[src/rtl/spi_pkg.sv]
// rtl/spi_pkg.sv - shared types and defaults for the SPI transaction sequencer
package spi_pkg;

    localparam int DWIDTH_DEF = 8;

    typedef enum logic [2:0] {
        IDLE,
        SETUP,
        ISSUE,
        WAIT,
        STORE,
        HOLD
    } xfer_state_t;

endpackage

[src/rtl/spi_xfer_ctrl_if.sv]
// rtl/spi_xfer_ctrl_if.sv - host byte streams, command and byte-core strobes
interface spi_xfer_ctrl_if #(
    parameter int DWIDTH = 8,
    parameter int LEN_W  = 8
);
    logic [DWIDTH-1:0] tx_data;
    logic              tx_valid;
    logic              tx_ready;
    logic [DWIDTH-1:0] rx_data;
    logic              rx_valid;
    logic              rx_ready;
    logic              start;
    logic [LEN_W-1:0]  len;
    logic              busy;
    logic              ss_n;
    logic              core_cs;
    logic              core_wr;
    logic              core_rd;
    logic [DWIDTH-1:0] core_din;
    logic [DWIDTH-1:0] core_dout;
    logic              core_done;

    // Host plus byte core: drives the command, TX stream and core results.
    modport master (
        output tx_data, tx_valid, rx_ready, start, len, core_dout, core_done,
        input  tx_ready, rx_data, rx_valid, busy, ss_n,
        input  core_cs, core_wr, core_rd, core_din
    );

    // The sequencer itself.
    modport slave (
        input  tx_data, tx_valid, rx_ready, start, len, core_dout, core_done,
        output tx_ready, rx_data, rx_valid, busy, ss_n,
        output core_cs, core_wr, core_rd, core_din
    );
endinterface

[src/rtl/spi_byte_fifo.sv]
// rtl/spi_byte_fifo.sv - synchronous first-word-fall-through byte FIFO
module spi_byte_fifo #(
    parameter int DWIDTH = 8,
    parameter int DEPTH  = 4
) (
    input  logic              clk,
    input  logic              rst,
    input  logic [DWIDTH-1:0] in_data,
    input  logic              in_valid,
    output logic              in_ready,
    output logic [DWIDTH-1:0] out_data,
    output logic              out_valid,
    input  logic              out_ready
);
    localparam int AW = $clog2(DEPTH);
    localparam int CW = $clog2(DEPTH) + 1;

    logic [DWIDTH-1:0] mem [DEPTH];
    logic [AW-1:0]     wr_ptr;
    logic [AW-1:0]     rd_ptr;
    logic [CW-1:0]     count;
    logic              do_push;
    logic              do_pop;

    // A full FIFO refuses a push even when a pop happens in the same cycle.
    assign in_ready  = (count != CW'(DEPTH));
    assign out_valid = (count != '0);
    assign out_data  = mem[rd_ptr];
    assign do_push   = in_valid & in_ready;
    assign do_pop    = out_valid & out_ready;

    // Storage array; contents are left stale on reset, pointers make them unreachable.
    always_ff @(posedge clk) begin
        if (do_push) begin
            mem[wr_ptr] <= in_data;
        end
    end

    // Pointers wrap naturally at DEPTH (power of two); count tracks occupancy.
    always_ff @(posedge clk) begin
        if (rst) begin
            wr_ptr <= '0;
            rd_ptr <= '0;
            count  <= '0;
        end else begin
            if (do_push) begin
                wr_ptr <= wr_ptr + 1'b1;
            end
            if (do_pop) begin
                rd_ptr <= rd_ptr + 1'b1;
            end
            if (do_push && !do_pop) begin
                count <= count + 1'b1;
            end else if (do_pop && !do_push) begin
                count <= count - 1'b1;
            end
        end
    end
endmodule

[src/rtl/spi_xfer_ctrl.sv]
// rtl/spi_xfer_ctrl.sv - multi-byte SPI transaction sequencer above the byte core
module spi_xfer_ctrl
    import spi_pkg::*;
#(
    parameter int DWIDTH = DWIDTH_DEF,
    parameter int DEPTH  = 4,
    parameter int LEN_W  = 8,
    parameter int GUARD  = 2
) (
    input logic           clk,
    input logic           rst,
    spi_xfer_ctrl_if.slave bus
);
    localparam int GW = (GUARD > 1) ? $clog2(GUARD) : 1;
    // The ISSUE cycle itself counts toward the leading guard, so SETUP is one cycle short.
    localparam int SETUP_LAST = (GUARD > 1) ? GUARD - 2 : 0;
    localparam int HOLD_LAST  = GUARD - 1;

    xfer_state_t       state, state_next;
    logic [LEN_W-1:0]  remain, remain_next;
    logic [GW-1:0]     guard_cnt, guard_next;
    logic              done_prev;
    logic              done_edge;
    logic              strobe, strobe_next;
    logic [DWIDTH-1:0] din_q, din_next;
    logic              busy_q;
    logic              ss_q;

    logic [DWIDTH-1:0] tx_head;
    logic              tx_avail;
    logic              tx_pop;
    logic              rx_space;
    logic              rx_push;

    spi_byte_fifo #(.DWIDTH(DWIDTH), .DEPTH(DEPTH)) u_tx_fifo (
        .clk       (clk),
        .rst       (rst),
        .in_data   (bus.tx_data),
        .in_valid  (bus.tx_valid),
        .in_ready  (bus.tx_ready),
        .out_data  (tx_head),
        .out_valid (tx_avail),
        .out_ready (tx_pop)
    );

    spi_byte_fifo #(.DWIDTH(DWIDTH), .DEPTH(DEPTH)) u_rx_fifo (
        .clk       (clk),
        .rst       (rst),
        .in_data   (bus.core_dout),
        .in_valid  (rx_push),
        .in_ready  (rx_space),
        .out_data  (bus.rx_data),
        .out_valid (bus.rx_valid),
        .out_ready (bus.rx_ready)
    );

    // A done level left over from the previous byte must not count as completion.
    assign done_edge = bus.core_done & ~done_prev;

    assign bus.busy     = busy_q;
    assign bus.ss_n     = ss_q;
    assign bus.core_cs  = strobe;
    assign bus.core_wr  = strobe;
    assign bus.core_rd  = 1'b0;
    assign bus.core_din = din_q;

    // Next-state, counters, FIFO handshakes and next strobe values.
    always_comb begin
        state_next  = state;
        remain_next = remain;
        guard_next  = guard_cnt;
        strobe_next = 1'b0;
        din_next    = din_q;
        tx_pop      = 1'b0;
        rx_push     = 1'b0;
        case (state)
            IDLE: begin
                if (bus.start && (bus.len != '0)) begin
                    remain_next = bus.len;
                    guard_next  = GW'(SETUP_LAST);
                    state_next  = (GUARD > 1) ? SETUP : ISSUE;
                end
            end
            SETUP: begin
                if (guard_cnt == '0) begin
                    state_next = ISSUE;
                end else begin
                    guard_next = guard_cnt - 1'b1;
                end
            end
            ISSUE: begin
                if (tx_avail) begin
                    tx_pop      = 1'b1;
                    strobe_next = 1'b1;
                    din_next    = tx_head;
                    state_next  = WAIT;
                end
            end
            WAIT: begin
                if (done_edge) begin
                    state_next = STORE;
                end
            end
            STORE: begin
                if (rx_space) begin
                    rx_push     = 1'b1;
                    remain_next = remain - 1'b1;
                    if (remain == LEN_W'(1)) begin
                        guard_next = GW'(HOLD_LAST);
                        state_next = HOLD;
                    end else begin
                        state_next = ISSUE;
                    end
                end
            end
            HOLD: begin
                if (guard_cnt == '0) begin
                    state_next = IDLE;
                end else begin
                    guard_next = guard_cnt - 1'b1;
                end
            end
            default: state_next = IDLE;
        endcase
    end

    // State register and registered outputs; busy/ss_n follow the next state.
    always_ff @(posedge clk) begin
        if (rst) begin
            state     <= IDLE;
            remain    <= '0;
            guard_cnt <= '0;
            done_prev <= 1'b0;
            strobe    <= 1'b0;
            din_q     <= '0;
            busy_q    <= 1'b0;
            ss_q      <= 1'b1;
        end else begin
            state     <= state_next;
            remain    <= remain_next;
            guard_cnt <= guard_next;
            done_prev <= bus.core_done;
            strobe    <= strobe_next;
            din_q     <= din_next;
            busy_q    <= (state_next != IDLE);
            ss_q      <= (state_next == IDLE);
        end
    end
endmodule

[src/flat_wrapper.sv]
// flat-port wrapper written by rule: the top's interface ports become plain ports
module spi_xfer_ctrl_flat import spi_pkg::*;
#(
    parameter int DWIDTH = DWIDTH_DEF,
    parameter int DEPTH  = 4,
    parameter int LEN_W  = 8,
    parameter int GUARD  = 2
)
  (clk, rst, bus_tx_data, bus_tx_valid, bus_rx_ready, bus_start, bus_len, bus_core_dout, bus_core_done, bus_tx_ready, bus_rx_data, bus_rx_valid, bus_busy, bus_ss_n, bus_core_cs, bus_core_wr, bus_core_rd, bus_core_din);
  spi_xfer_ctrl_if #(.DWIDTH(DWIDTH), .LEN_W(LEN_W)) bus_i ();
  input logic clk;
  input logic rst;
  input wire logic [$bits(bus_i.tx_data)-1:0] bus_tx_data;
  input wire logic [$bits(bus_i.tx_valid)-1:0] bus_tx_valid;
  input wire logic [$bits(bus_i.rx_ready)-1:0] bus_rx_ready;
  input wire logic [$bits(bus_i.start)-1:0] bus_start;
  input wire logic [$bits(bus_i.len)-1:0] bus_len;
  input wire logic [$bits(bus_i.core_dout)-1:0] bus_core_dout;
  input wire logic [$bits(bus_i.core_done)-1:0] bus_core_done;
  output wire logic [$bits(bus_i.tx_ready)-1:0] bus_tx_ready;
  output wire logic [$bits(bus_i.rx_data)-1:0] bus_rx_data;
  output wire logic [$bits(bus_i.rx_valid)-1:0] bus_rx_valid;
  output wire logic [$bits(bus_i.busy)-1:0] bus_busy;
  output wire logic [$bits(bus_i.ss_n)-1:0] bus_ss_n;
  output wire logic [$bits(bus_i.core_cs)-1:0] bus_core_cs;
  output wire logic [$bits(bus_i.core_wr)-1:0] bus_core_wr;
  output wire logic [$bits(bus_i.core_rd)-1:0] bus_core_rd;
  output wire logic [$bits(bus_i.core_din)-1:0] bus_core_din;
  assign bus_i.tx_data = bus_tx_data;
  assign bus_i.tx_valid = bus_tx_valid;
  assign bus_i.rx_ready = bus_rx_ready;
  assign bus_i.start = bus_start;
  assign bus_i.len = bus_len;
  assign bus_i.core_dout = bus_core_dout;
  assign bus_i.core_done = bus_core_done;
  assign bus_tx_ready = bus_i.tx_ready;
  assign bus_rx_data = bus_i.rx_data;
  assign bus_rx_valid = bus_i.rx_valid;
  assign bus_busy = bus_i.busy;
  assign bus_ss_n = bus_i.ss_n;
  assign bus_core_cs = bus_i.core_cs;
  assign bus_core_wr = bus_i.core_wr;
  assign bus_core_rd = bus_i.core_rd;
  assign bus_core_din = bus_i.core_din;
  spi_xfer_ctrl #(.DWIDTH(DWIDTH), .DEPTH(DEPTH), .LEN_W(LEN_W), .GUARD(GUARD)) u_core (.clk(clk), .rst(rst), .bus(bus_i));
endmodule
[config.mk]
export PLATFORM = ihp-sg13g2
export DESIGN_NAME = spi_xfer_ctrl_flat
export DESIGN_NICKNAME = d
export VERILOG_FILES = /design/src/rtl/spi_pkg.sv /design/src/rtl/spi_xfer_ctrl_if.sv /design/src/rtl/spi_byte_fifo.sv /design/src/rtl/spi_xfer_ctrl.sv /design/src/flat_wrapper.sv
export SDC_FILE = /design/constraint.sdc
export NUM_CORES = 1
export LEC_CHECK = 0
export ABC_CLOCK_PERIOD_IN_PS = 3470
export BUFFER_PORTS_ARGS = -buffer_cell sg13g2_buf_4
export CAP_MARGIN = 20
export CORE_MARGIN = 20
export CORE_UTILIZATION = 56
export CTS_CLUSTER_DIAMETER = 120
export DETAILED_ROUTE_END_ITERATION = 12
export PLACE_DENSITY_LB_ADDON = 0.1
export SKIP_LAST_GASP = 1
export SLEW_MARGIN = 20
export SYNTH_ARGS = -nofsm -noshare
export SYNTH_HDL_FRONTEND = slang
export SYNTH_SLANG_ARGS = --single-unit
[constraint.sdc]
create_clock -name clk -period 3.47 [get_ports clk]
set_clock_uncertainty 0.2 [all_clocks]
set_input_delay 0.347 -clock clk [delete_from_list [all_inputs] [get_ports clk]]
set_output_delay 0.347 -clock clk [all_outputs]
set_load 0.03 [all_outputs]
# Word-level counts from Yosys, hierarchy flattened
# Memories as Yosys holds them, arrays and structs flattened. A register that Yosys moved wholly into a read port is not among the register bits.
# Cells that the tools add are included.
# W data, S select, Z words.
# totals
ram_bits,64
mem_count,2
word_cells,95
output_inout_bits,23
register_bits,30
input_bits,30
# memory_table
memory,words,word_bits,rd,rd_clocked_by_memory_dff,write_ports,line,source
u_core.u_rx_fifo.mem,4,8,1,1,1,spi_byte_fifo.sv:18,logic [DWIDTH-1:0] mem [DEPTH];
u_core.u_tx_fifo.mem,4,8,1,1,1,spi_byte_fifo.sv:18,
# classes
n_addsub,10
n_eq_ne,11
n_reduce_logical,23
bitwise_logic,6
muxes,30
# op_table
operator,n
$mux W3,11
$pmux W3 S6,1
$mux W8,2
$pmux W8 S2,1
$mux W1,12
$reduce_bool A3 Y1,4
$add A2 B1 Y2 const B,4
$eq A8 B1 Y1 const B,1
$reduce_bool A8 Y1,1
$sub A8 B1 Y8 const B,1
$add A3 B1 Y3 const B,2
$eq A3 B2 Y1 const B,2
$eq A3 B3 Y1 const B,2
$logic_not A3 Y1,2
$ne A3 B3 Y1 const B,2
$reduce_bool A2 Y1,3
$sub A3 B1 Y3 const B,2
$and A1 B1 Y1,5
$logic_and A1 B1 Y1,5
$logic_not A1 Y1,4
$mux W2,2
$ne A2 B1 Y1 const B,2
$reduce_and A4 Y1,1
$eq A3 B1 Y1 const B,1
7 further kinds,7

# Depth between registers and ports, before layout
# Gate-level depths: netlist of run 1.
# logic_depth
word_depth,8
mapped_depth,8
ltp_nobuf,5

# Modules after synthesis
# From an unflattened synthesis of run 1, not the netlist that was laid out.
# hier_totals
hier_cells,416
hier_area_um2,9315.1
# by_module_without_submodules
mod,area_each_um2,cells_per_inst,n_inst,seq_area_each_um2
spi_byte_fifo,3447.4,133,2,2008.5
spi_xfer_ctrl,2420.3,150,1,1175.7

# Worst setup path after synthesis of run 1
# Ideal clock, no wire load.
# synth_path
kind,in2reg
from,input bus_len[6]
to,register u_core.remain[4]
slack_ns,2.081
cell_stages,7
setup_time_ns,0.126
required_time_ns,3.144
arrival_time_ns,1.062
n_path_buf,2
cell_sequence,nor4_1 > a21oi_1 > a22oi_1 > buf_2 > buf_2 > o21ai_1 > a21oi_1
# synth_between
elab_chain_len,4
# synth_lines
item,line,source
start: declaration,flat_wrapper.sv:17,input wire logic [$bits(bus_i.len)-1:0] bus_len;
$reduce_bool A8 Y1,spi_xfer_ctrl.sv:78,if (bus.start && (bus.len != '0)) begin
$logic_and A1 B1 Y1,spi_xfer_ctrl.sv:78,
$ne A2 B1 Y1 (no source line),n/a,
$reduce_and A3 Y1 (no source line),n/a,
end signal: assignment,spi_xfer_ctrl.sv:140,remain <= remain_next;
end: declaration,spi_xfer_ctrl.sv:20,"logic [LEN_W-1:0] remain, remain_next;"
# No other way between the ends.
# A chain may end at the register's enable or synchronous reset.

# Worst setup path after layout of run 1
# layout_path
from,register u_core.state[0]
to,memory u_core.u_rx_fifo.mem[3][6]
# layout_between
elab_chain_len,5
# layout_lines
item,line,source
start: declaration,spi_xfer_ctrl.sv:19,"xfer_state_t state, state_next;"
start signal: assignment,spi_xfer_ctrl.sv:139,state <= state_next;
$eq A3 B3 Y1,spi_xfer_ctrl.sv:76,case (state)
$mux W1,spi_xfer_ctrl.sv:76,
$and A1 B1 Y1,spi_byte_fifo.sv:29,assign do_push = in_valid & in_ready;
$mux W1,spi_byte_fifo.sv:34,if (do_push) begin
$mux W1 (not written as such),spi_byte_fifo.sv:35,mem[wr_ptr] <= in_data;
end: declaration,spi_byte_fifo.sv:18,
# No other way between the ends.

==> reports/metrics.yaml, run 1 <==
outcome:
  outcome: "finished with violations"
  violations: "fanout limit"
yosys:
  synth_flop_cell: "dfrbpq_1"
  synthTopCellsByArea: "dfrbpq_1 57%, mux2_1 15%, mux4_1 6.8%, a21oi_1 2.7%, nor2_1 2.0%"
  synth_top_area_cell: "dfrbpq_1"
  ys_seq_elements: 104
  netlist_area_sq_um: 8996
  yosysWarnings: 1
  synth_seq_area_share_pct: 56.64
  synth_top_area_share_pct: 56.64
  synth_commonest_cells: "104 x dfrbpq_1, 72 x mux2_1, 27 x a21oi_1"
  synthCells: 408
  synth_most_common_cell: "dfrbpq_1"
  yosysUniqueCellTypes: 34
  avgSynthCellArea_sq_um: 22.05
clock_tree:
  clk_pin_slew_ns: 0.04
  clock_path_buffers: 2
  root_buffer: "buf_4"
  cts_max_level: 4
  tritoncts: "done"
  numCtsBuffers: 17
  cts_setup_buffers: 0
  clk_latency_ns: 0.34
  clock_sinks: 104
layout:
  area_delta_synth_final_pct: 23.13
  drive_gt1_share_pct: 12.14
  stdcell_count: 593
  fin_nets: 617
  n_antenna_cell: 0
placement:
  dp_hpwl_microns: 10380
  io_buffers: 51
  post-place-cells: 549
  gp_congestion: 0.5230
grt:
  grt_antenna_before_repair: 0
  first_global_vias: 3543
  grt_pass1_wl_microns: 22450
  grt_usage_pct: 6.992
  grt_overflow: 0
  grt_start_max_net_pins: 17
die:
  die_h_microns: 166.7
  placementRows: 32
  well_tap_count: 0
  fp.dieArea_sq_um: 27800
  fp.dieW_microns: 166.7
  start_util_pct: 58.91
  ioPinCount: 53
  core_sq_um: 15270
timing:
  worst_pin_slew_ns: 0.7912
  slew_viol_final: 0
  setup_tns_ns: 0
  drv_fanout: 1
  max_freq_mhz: 554.7
  slew_headroom_pct: 68.44
  finalCritPeriodShare_pct: 51.96
  timing.hold.ws_ns: 0.08594
  setup_viol: 0
  period_needed_ns: 1.803
  rsz0062_at_grt: "false"
  report.final.hold_viol_count: 0
setup_path:
  slowest_delay_ns: 0.50
  start_kind: "flip-flop"
  crit_chain: "nand2b_2 > nor2_2 > buf_1 > and2_1 > nand3_1 > mux2_1"
  required_ns: 3.49
  crit_path_top_delay_cell: "nand3_1"
  cp_num_buf_inv: 1
  crit_fanout: 8
  crit_type: "reg -> reg"
  cp.arrival_ns: 1.82
  cp-end-kind: "flip-flop"
  critical_path.top_delay_family: "simple AND/OR/NAND/NOR gates"
  ff2ff_setup_slack_ns: 1.67
routing:
  drt-total-wl_microns: 13820
  viasPerCell: 5.499
  drt-initial-drc-count: 180
  first_pass_iters: 4
  drc: 0
  post_drt_wl_per_cell_microns: 23.31
  vias: 3261
  ant_nets: 0
pwr:
  vdd_ir_drop_max_v: 0.003724
  p_leak_nw: 340.4
  p_per_area_nw_per_um2: 265.9
flow_run:
  maxCapViolCount: 0
min_path:
  holdCritPathClass: "in -> reg"
==> area by class of cell <==
| cell class | instances | area (sq um) |
|---|---|---|
| timing repair buffer | 88 | 1181 |
| multi-input combinational | 261 | 3549 |
| inverter | 10 | 54.43 |
| clock inverter | 8 | 43.55 |
| tie | 105 | 762.0 |
| sequential | 104 | 5095 |
| clock buffer | 17 | 391.9 |
| fill | 645 | 4193 |
==> cells by family (layout without fill, tap and decap cells) <==
group                  Yosys count  count (layout)  share of synthesized area (%)
XOR/XNOR                        11              11                          1.775
multiplexers                    88              88                          21.30
AND/OR/NAND/NOR                114             114                          11.17
AO/OA/AOI/OAI                   48              48                          5.203
buffers and inverters           41             123                          3.752
other                            2             105                         0.1614
flip-flops                     104             104                          56.64
==> through the flow <==
step / setup slack (ns) / util, % / instance area (sq um) / power (W)
after floorplan: 2.081 / - / 9743 / 0.002191
after global placement: 1.612 / 67.66 / 10330 / 0.002300
after detailed placement: 1.571 / 67.66 / 10330 / 0.002313
after CTS: 1.643 / 71.47 / 10910 / 0.002958
after global routing: 1.506 / 72.54 / 11080 / 0.003054
final: 1.667 / 72.54 / 11080 / 0.002946
==> sequential cells by signal, summed over array words and instances (netlist names), 2 cells and up, named ones only <==
signal	cells
u_core.u_rx_fifo.mem	32
u_core.u_tx_fifo.mem	32
u_core.state	3
u_core.u_rx_fifo.count	3
u_core.u_tx_fifo.wr_ptr	2
u_core.u_tx_fifo.count	3
u_core.u_rx_fifo.wr_ptr	2
u_core.u_rx_fifo.rd_ptr	2
u_core.remain	8
u_core.u_tx_fifo.rd_ptr	2
u_core.bus.core_din	8
==> tightest hold or removal path: stages <==
cell and delay [ns]:
buf_4 0.06, nand3b_1 0.05, mux2_1 0.10, nor3_1 0.03
==> path summary, 6_finish.rpt <==
| check | from | to | depth (start not counted) |
|---|---|---|---|
| worst max-delay path | u_core.state[0] | u_core.u_rx_fifo.mem[3][6] | 6 |
| worst min-delay path | bus_tx_valid | u_core.u_tx_fifo.count[2] | 4 |
| worst max register to register | u_core.state[0] | u_core.u_rx_fifo.mem[3][6] | 6 |
| worst min register to register | u_core.bus.core_din[4] | u_core.bus.core_din[4] | 2 |
==> timing repair <==
action / CTS / global route
gates resized for setup: 0 / 0
hold buffers: 9 / 10
endpoints found under the hold margin: 13 / 36
==> cells in the final DEF, fill, tap and decap left out, types with 2 or more instances in the layout <==
cell / netlist / layout
nor2_1: 25 / 25
dlygate4sd3_1: 0 / 19
or3_1: 3 / 3
xnor2_1: 8 / 8
buf_1: 16 / 18
buf_8: 1 / 16
or4_1: 2 / 2
nand2b_1: 12 / 12
mux4_1: 16 / 16
nand2_1: 24 / 24
nand3b_1: 4 / 4
nand3_1: 8 / 8
o21ai_1: 12 / 12
a21oi_1: 27 / 27
dfrbpq_1: 104 / 104
buf_4: 3 / 52
a221oi_1: 2 / 2
and2_1: 4 / 4
mux2_1: 72 / 72
a22oi_1: 3 / 3
a21o_1: 3 / 3
inv_1: 10 / 18
nor3_1: 11 / 11
nor2b_1: 8 / 8
or2_1: 4 / 4
nor4_1: 5 / 5
tiehi: 1 / 104
xor2_1: 3 / 3
==> layer usage <==
metal / vias up / track usage [%] / part of all wire, % / wire length, microns
Metal1: 1789 / - / - / -
Metal2: 1435 / 18.12 / 57 / 7864
Metal3: 37 / 10.69 / 42 / 5826
Metal4: 0 / 0 / 0.95 / 131
Metal5: - / 0 / 0 / 0
==> where the power goes <==
group          internal [W]  total [W]  switching (W)
clock              0.000355   0.000639       0.000284
combinational      0.000233   0.000388       0.000155
sequential          0.00184    0.00192      0.0000760
total               0.00243    0.00295       0.000514
Power figures use the tool's default switching activity.
==> run 2, diff against run 1 <==
- ABC_CLOCK_PERIOD_IN_PS: 3470 -> 1700
- clock period: 3.47 -> 1.7 ns (I/O delays scaled with it)
==> reports/metrics.yaml, run 2 (same netlist as run 1, synthesis figures left out) <==
grt:
  first_global_vias: 3685
  grt_overflow: 0
  grt_start_max_net_pins: 17
  grt_usage_pct: 7.147
  grt_antenna_before_repair: 0
  grt_pass1_wl_microns: 23180
routing:
  drt-initial-drc-count: 131
  viasPerCell: 5.493
  dr_wl_metal4_microns: 205
  wl_metal3_microns: 5852
  ant_nets: 0
  first_pass_iters: 4
  drt-metal2-wl_microns: 7941
  drc: 0
  drt-total-wl_microns: 14000
  post_drt_wl_per_cell_microns: 22.95
  vias: 3351
timing:
  max_freq_mhz: 619.5
  setup_viol: 0
  timing.hold.ws_ns: 0.04297
  drv_fanout: 1
  slew_viol_final: 0
  layout_setup_ws_ns: 0.08590
  setup_tns_ns: 0
  slew_headroom_pct: 77.35
  finalCritPeriodShare_pct: 94.95
  worst_pin_slew_ns: 0.5678
  report.final.hold_viol_count: 0
  period_needed_ns: 1.614
  rsz0062_at_grt: "false"
flow_run:
  maxCapViolCount: 0
setup_path:
  critical_path.top_delay_family: "flip-flops"
  required_ns: 1.33
  cp.arrival_ns: 1.24
  crit_type: "reg -> out"
  start_kind: "flip-flop"
  cp_num_buf_inv: 1
  crit_chain: "mux4_1 > buf_4"
  slowest_delay_ns: 0.46
  crit_path_top_delay_cell: "dfrbpq_1"
  crit_fanout: 8
  cp-end-kind: "output pin"
die:
  start_util_pct: 58.91
  placementRows: 32
  die_h_microns: 166.7
  fp.dieW_microns: 166.7
  ioPinCount: 53
  core_sq_um: 15270
  well_tap_count: 0
  fp.dieArea_sq_um: 27800
placement:
  io_buffers: 51
  dp_worst_setup_slack_ns: 0.1207
  gp_congestion: 0.5259
  dp_hpwl_microns: 10460
layout:
  layout_common_cells: "104 x dfrbpq_1, 104 x tiehi, 72 x mux2_1, 52 x buf_4, 28 x dlygate4sd3_1"
  top_regs: "u_core.u_rx_fifo.mem x32, u_core.u_tx_fifo.mem x32"
  fin_nets: 634
  multi_input_area_sq_um: 3549
  n_fill_cell: 617
  n_antenna_cell: 0
  register_area_sq_um: 5095
  drive_gt1_share_pct: 12.79
  area_delta_synth_final_pct: 25.53
pwr:
  seqPwrFrac_pct: 64.9
  vdd_ir_drop_max_v: 0.005641
  clkPwrFrac_pct: 21.5
  internal_power_w: 0.004976
  p_leak_nw: 335.1
  p_per_area_nw_per_um2: 533.9
  combPwrFrac_pct: 13.5
  power.share.switching_pct: 17.47
  power_w: 0.006030
  p_switching_w: 0.001054
min_path:
  holdCritPathClass: "in -> reg"
clock_tree:
  clock_sinks: 104
  numCtsBuffers: 17
  cts_hold_buf: 28
  clk_pin_slew_ns: 0.04
  root_buffer: "buf_4"
  post_cts_resized: 0
  clk_latency_ns: 0.33
  tritoncts: "done"
  cts_max_level: 4
  clock_path_buffers: 2
  cts_setup_buffers: 0
outcome:
  violations: "fanout limit"
  outcome: "finished with violations"
==> run 2: final cells by class <==
cell class | count | area share [%]
clock buffer | 17 | 3.470
clock inverter | 8 | 0.3856
inverter | 10 | 0.4820
multi-input combinational | 261 | 31.43
sequential | 104 | 45.12
tie | 105 | 6.748
timing repair buffer | 105 | 12.37
==> run 2: metrics by stage <==
| step | cell area [sq um] | cells | utilization, % |
|---|---|---|---|
| detailed placement | 10400 | 557 | 68.11 |
| CTS | 11290 | 610 | 73.95 |
| finish | 11290 | 610 | 73.95 |
| floorplan | 9743 | 511 | - |
| global route | 11290 | 610 | 73.95 |
| global placement | 10400 | 557 | 68.11 |
==> run 2: worst min-delay path, cell delays in order <==
cell and delay (ns):
buf_4 0.06, inv_1 0.03, a21oi_1 0.07, buf_1 0.11, a221oi_1 0.10
==> run 2: worst paths after layout <==
kind | from | to | slack (ns) | cells past startpoint
max | flip-flop | bus_rx_data[1] | 0.09 | 2
min | bus_start | u_core.guard_cnt | 0.04 | 5
max reg2reg | u_core.state[0] | u_core.u_rx_fifo.mem[2][0] | 0.14 | 5
min reg2reg | u_core.bus.core_din[7] | u_core.bus.core_din[7] | 0.10 | 2
==> run 2: layer usage <==
metal | up-vias | track usage [%] | part of all wire, %
Metal1 | 1826 | - | -
Metal2 | 1475 | 18.49 | 57
Metal3 | 50 | 10.95 | 42
Metal4 | 0 | 0 | 1.5
Metal5 | - | 0 | 0
==> run 2: power groups by stage <==
stage                     combinational [W]  sequential (W)  clock [W]
after floorplan                    0.000580         0.00389          0
after global placement             0.000757         0.00394          0
after detailed placement           0.000774         0.00395          0
after CTS                          0.000821         0.00392    0.00134
after global routing               0.000889         0.00394    0.00142
final                              0.000816         0.00391    0.00130
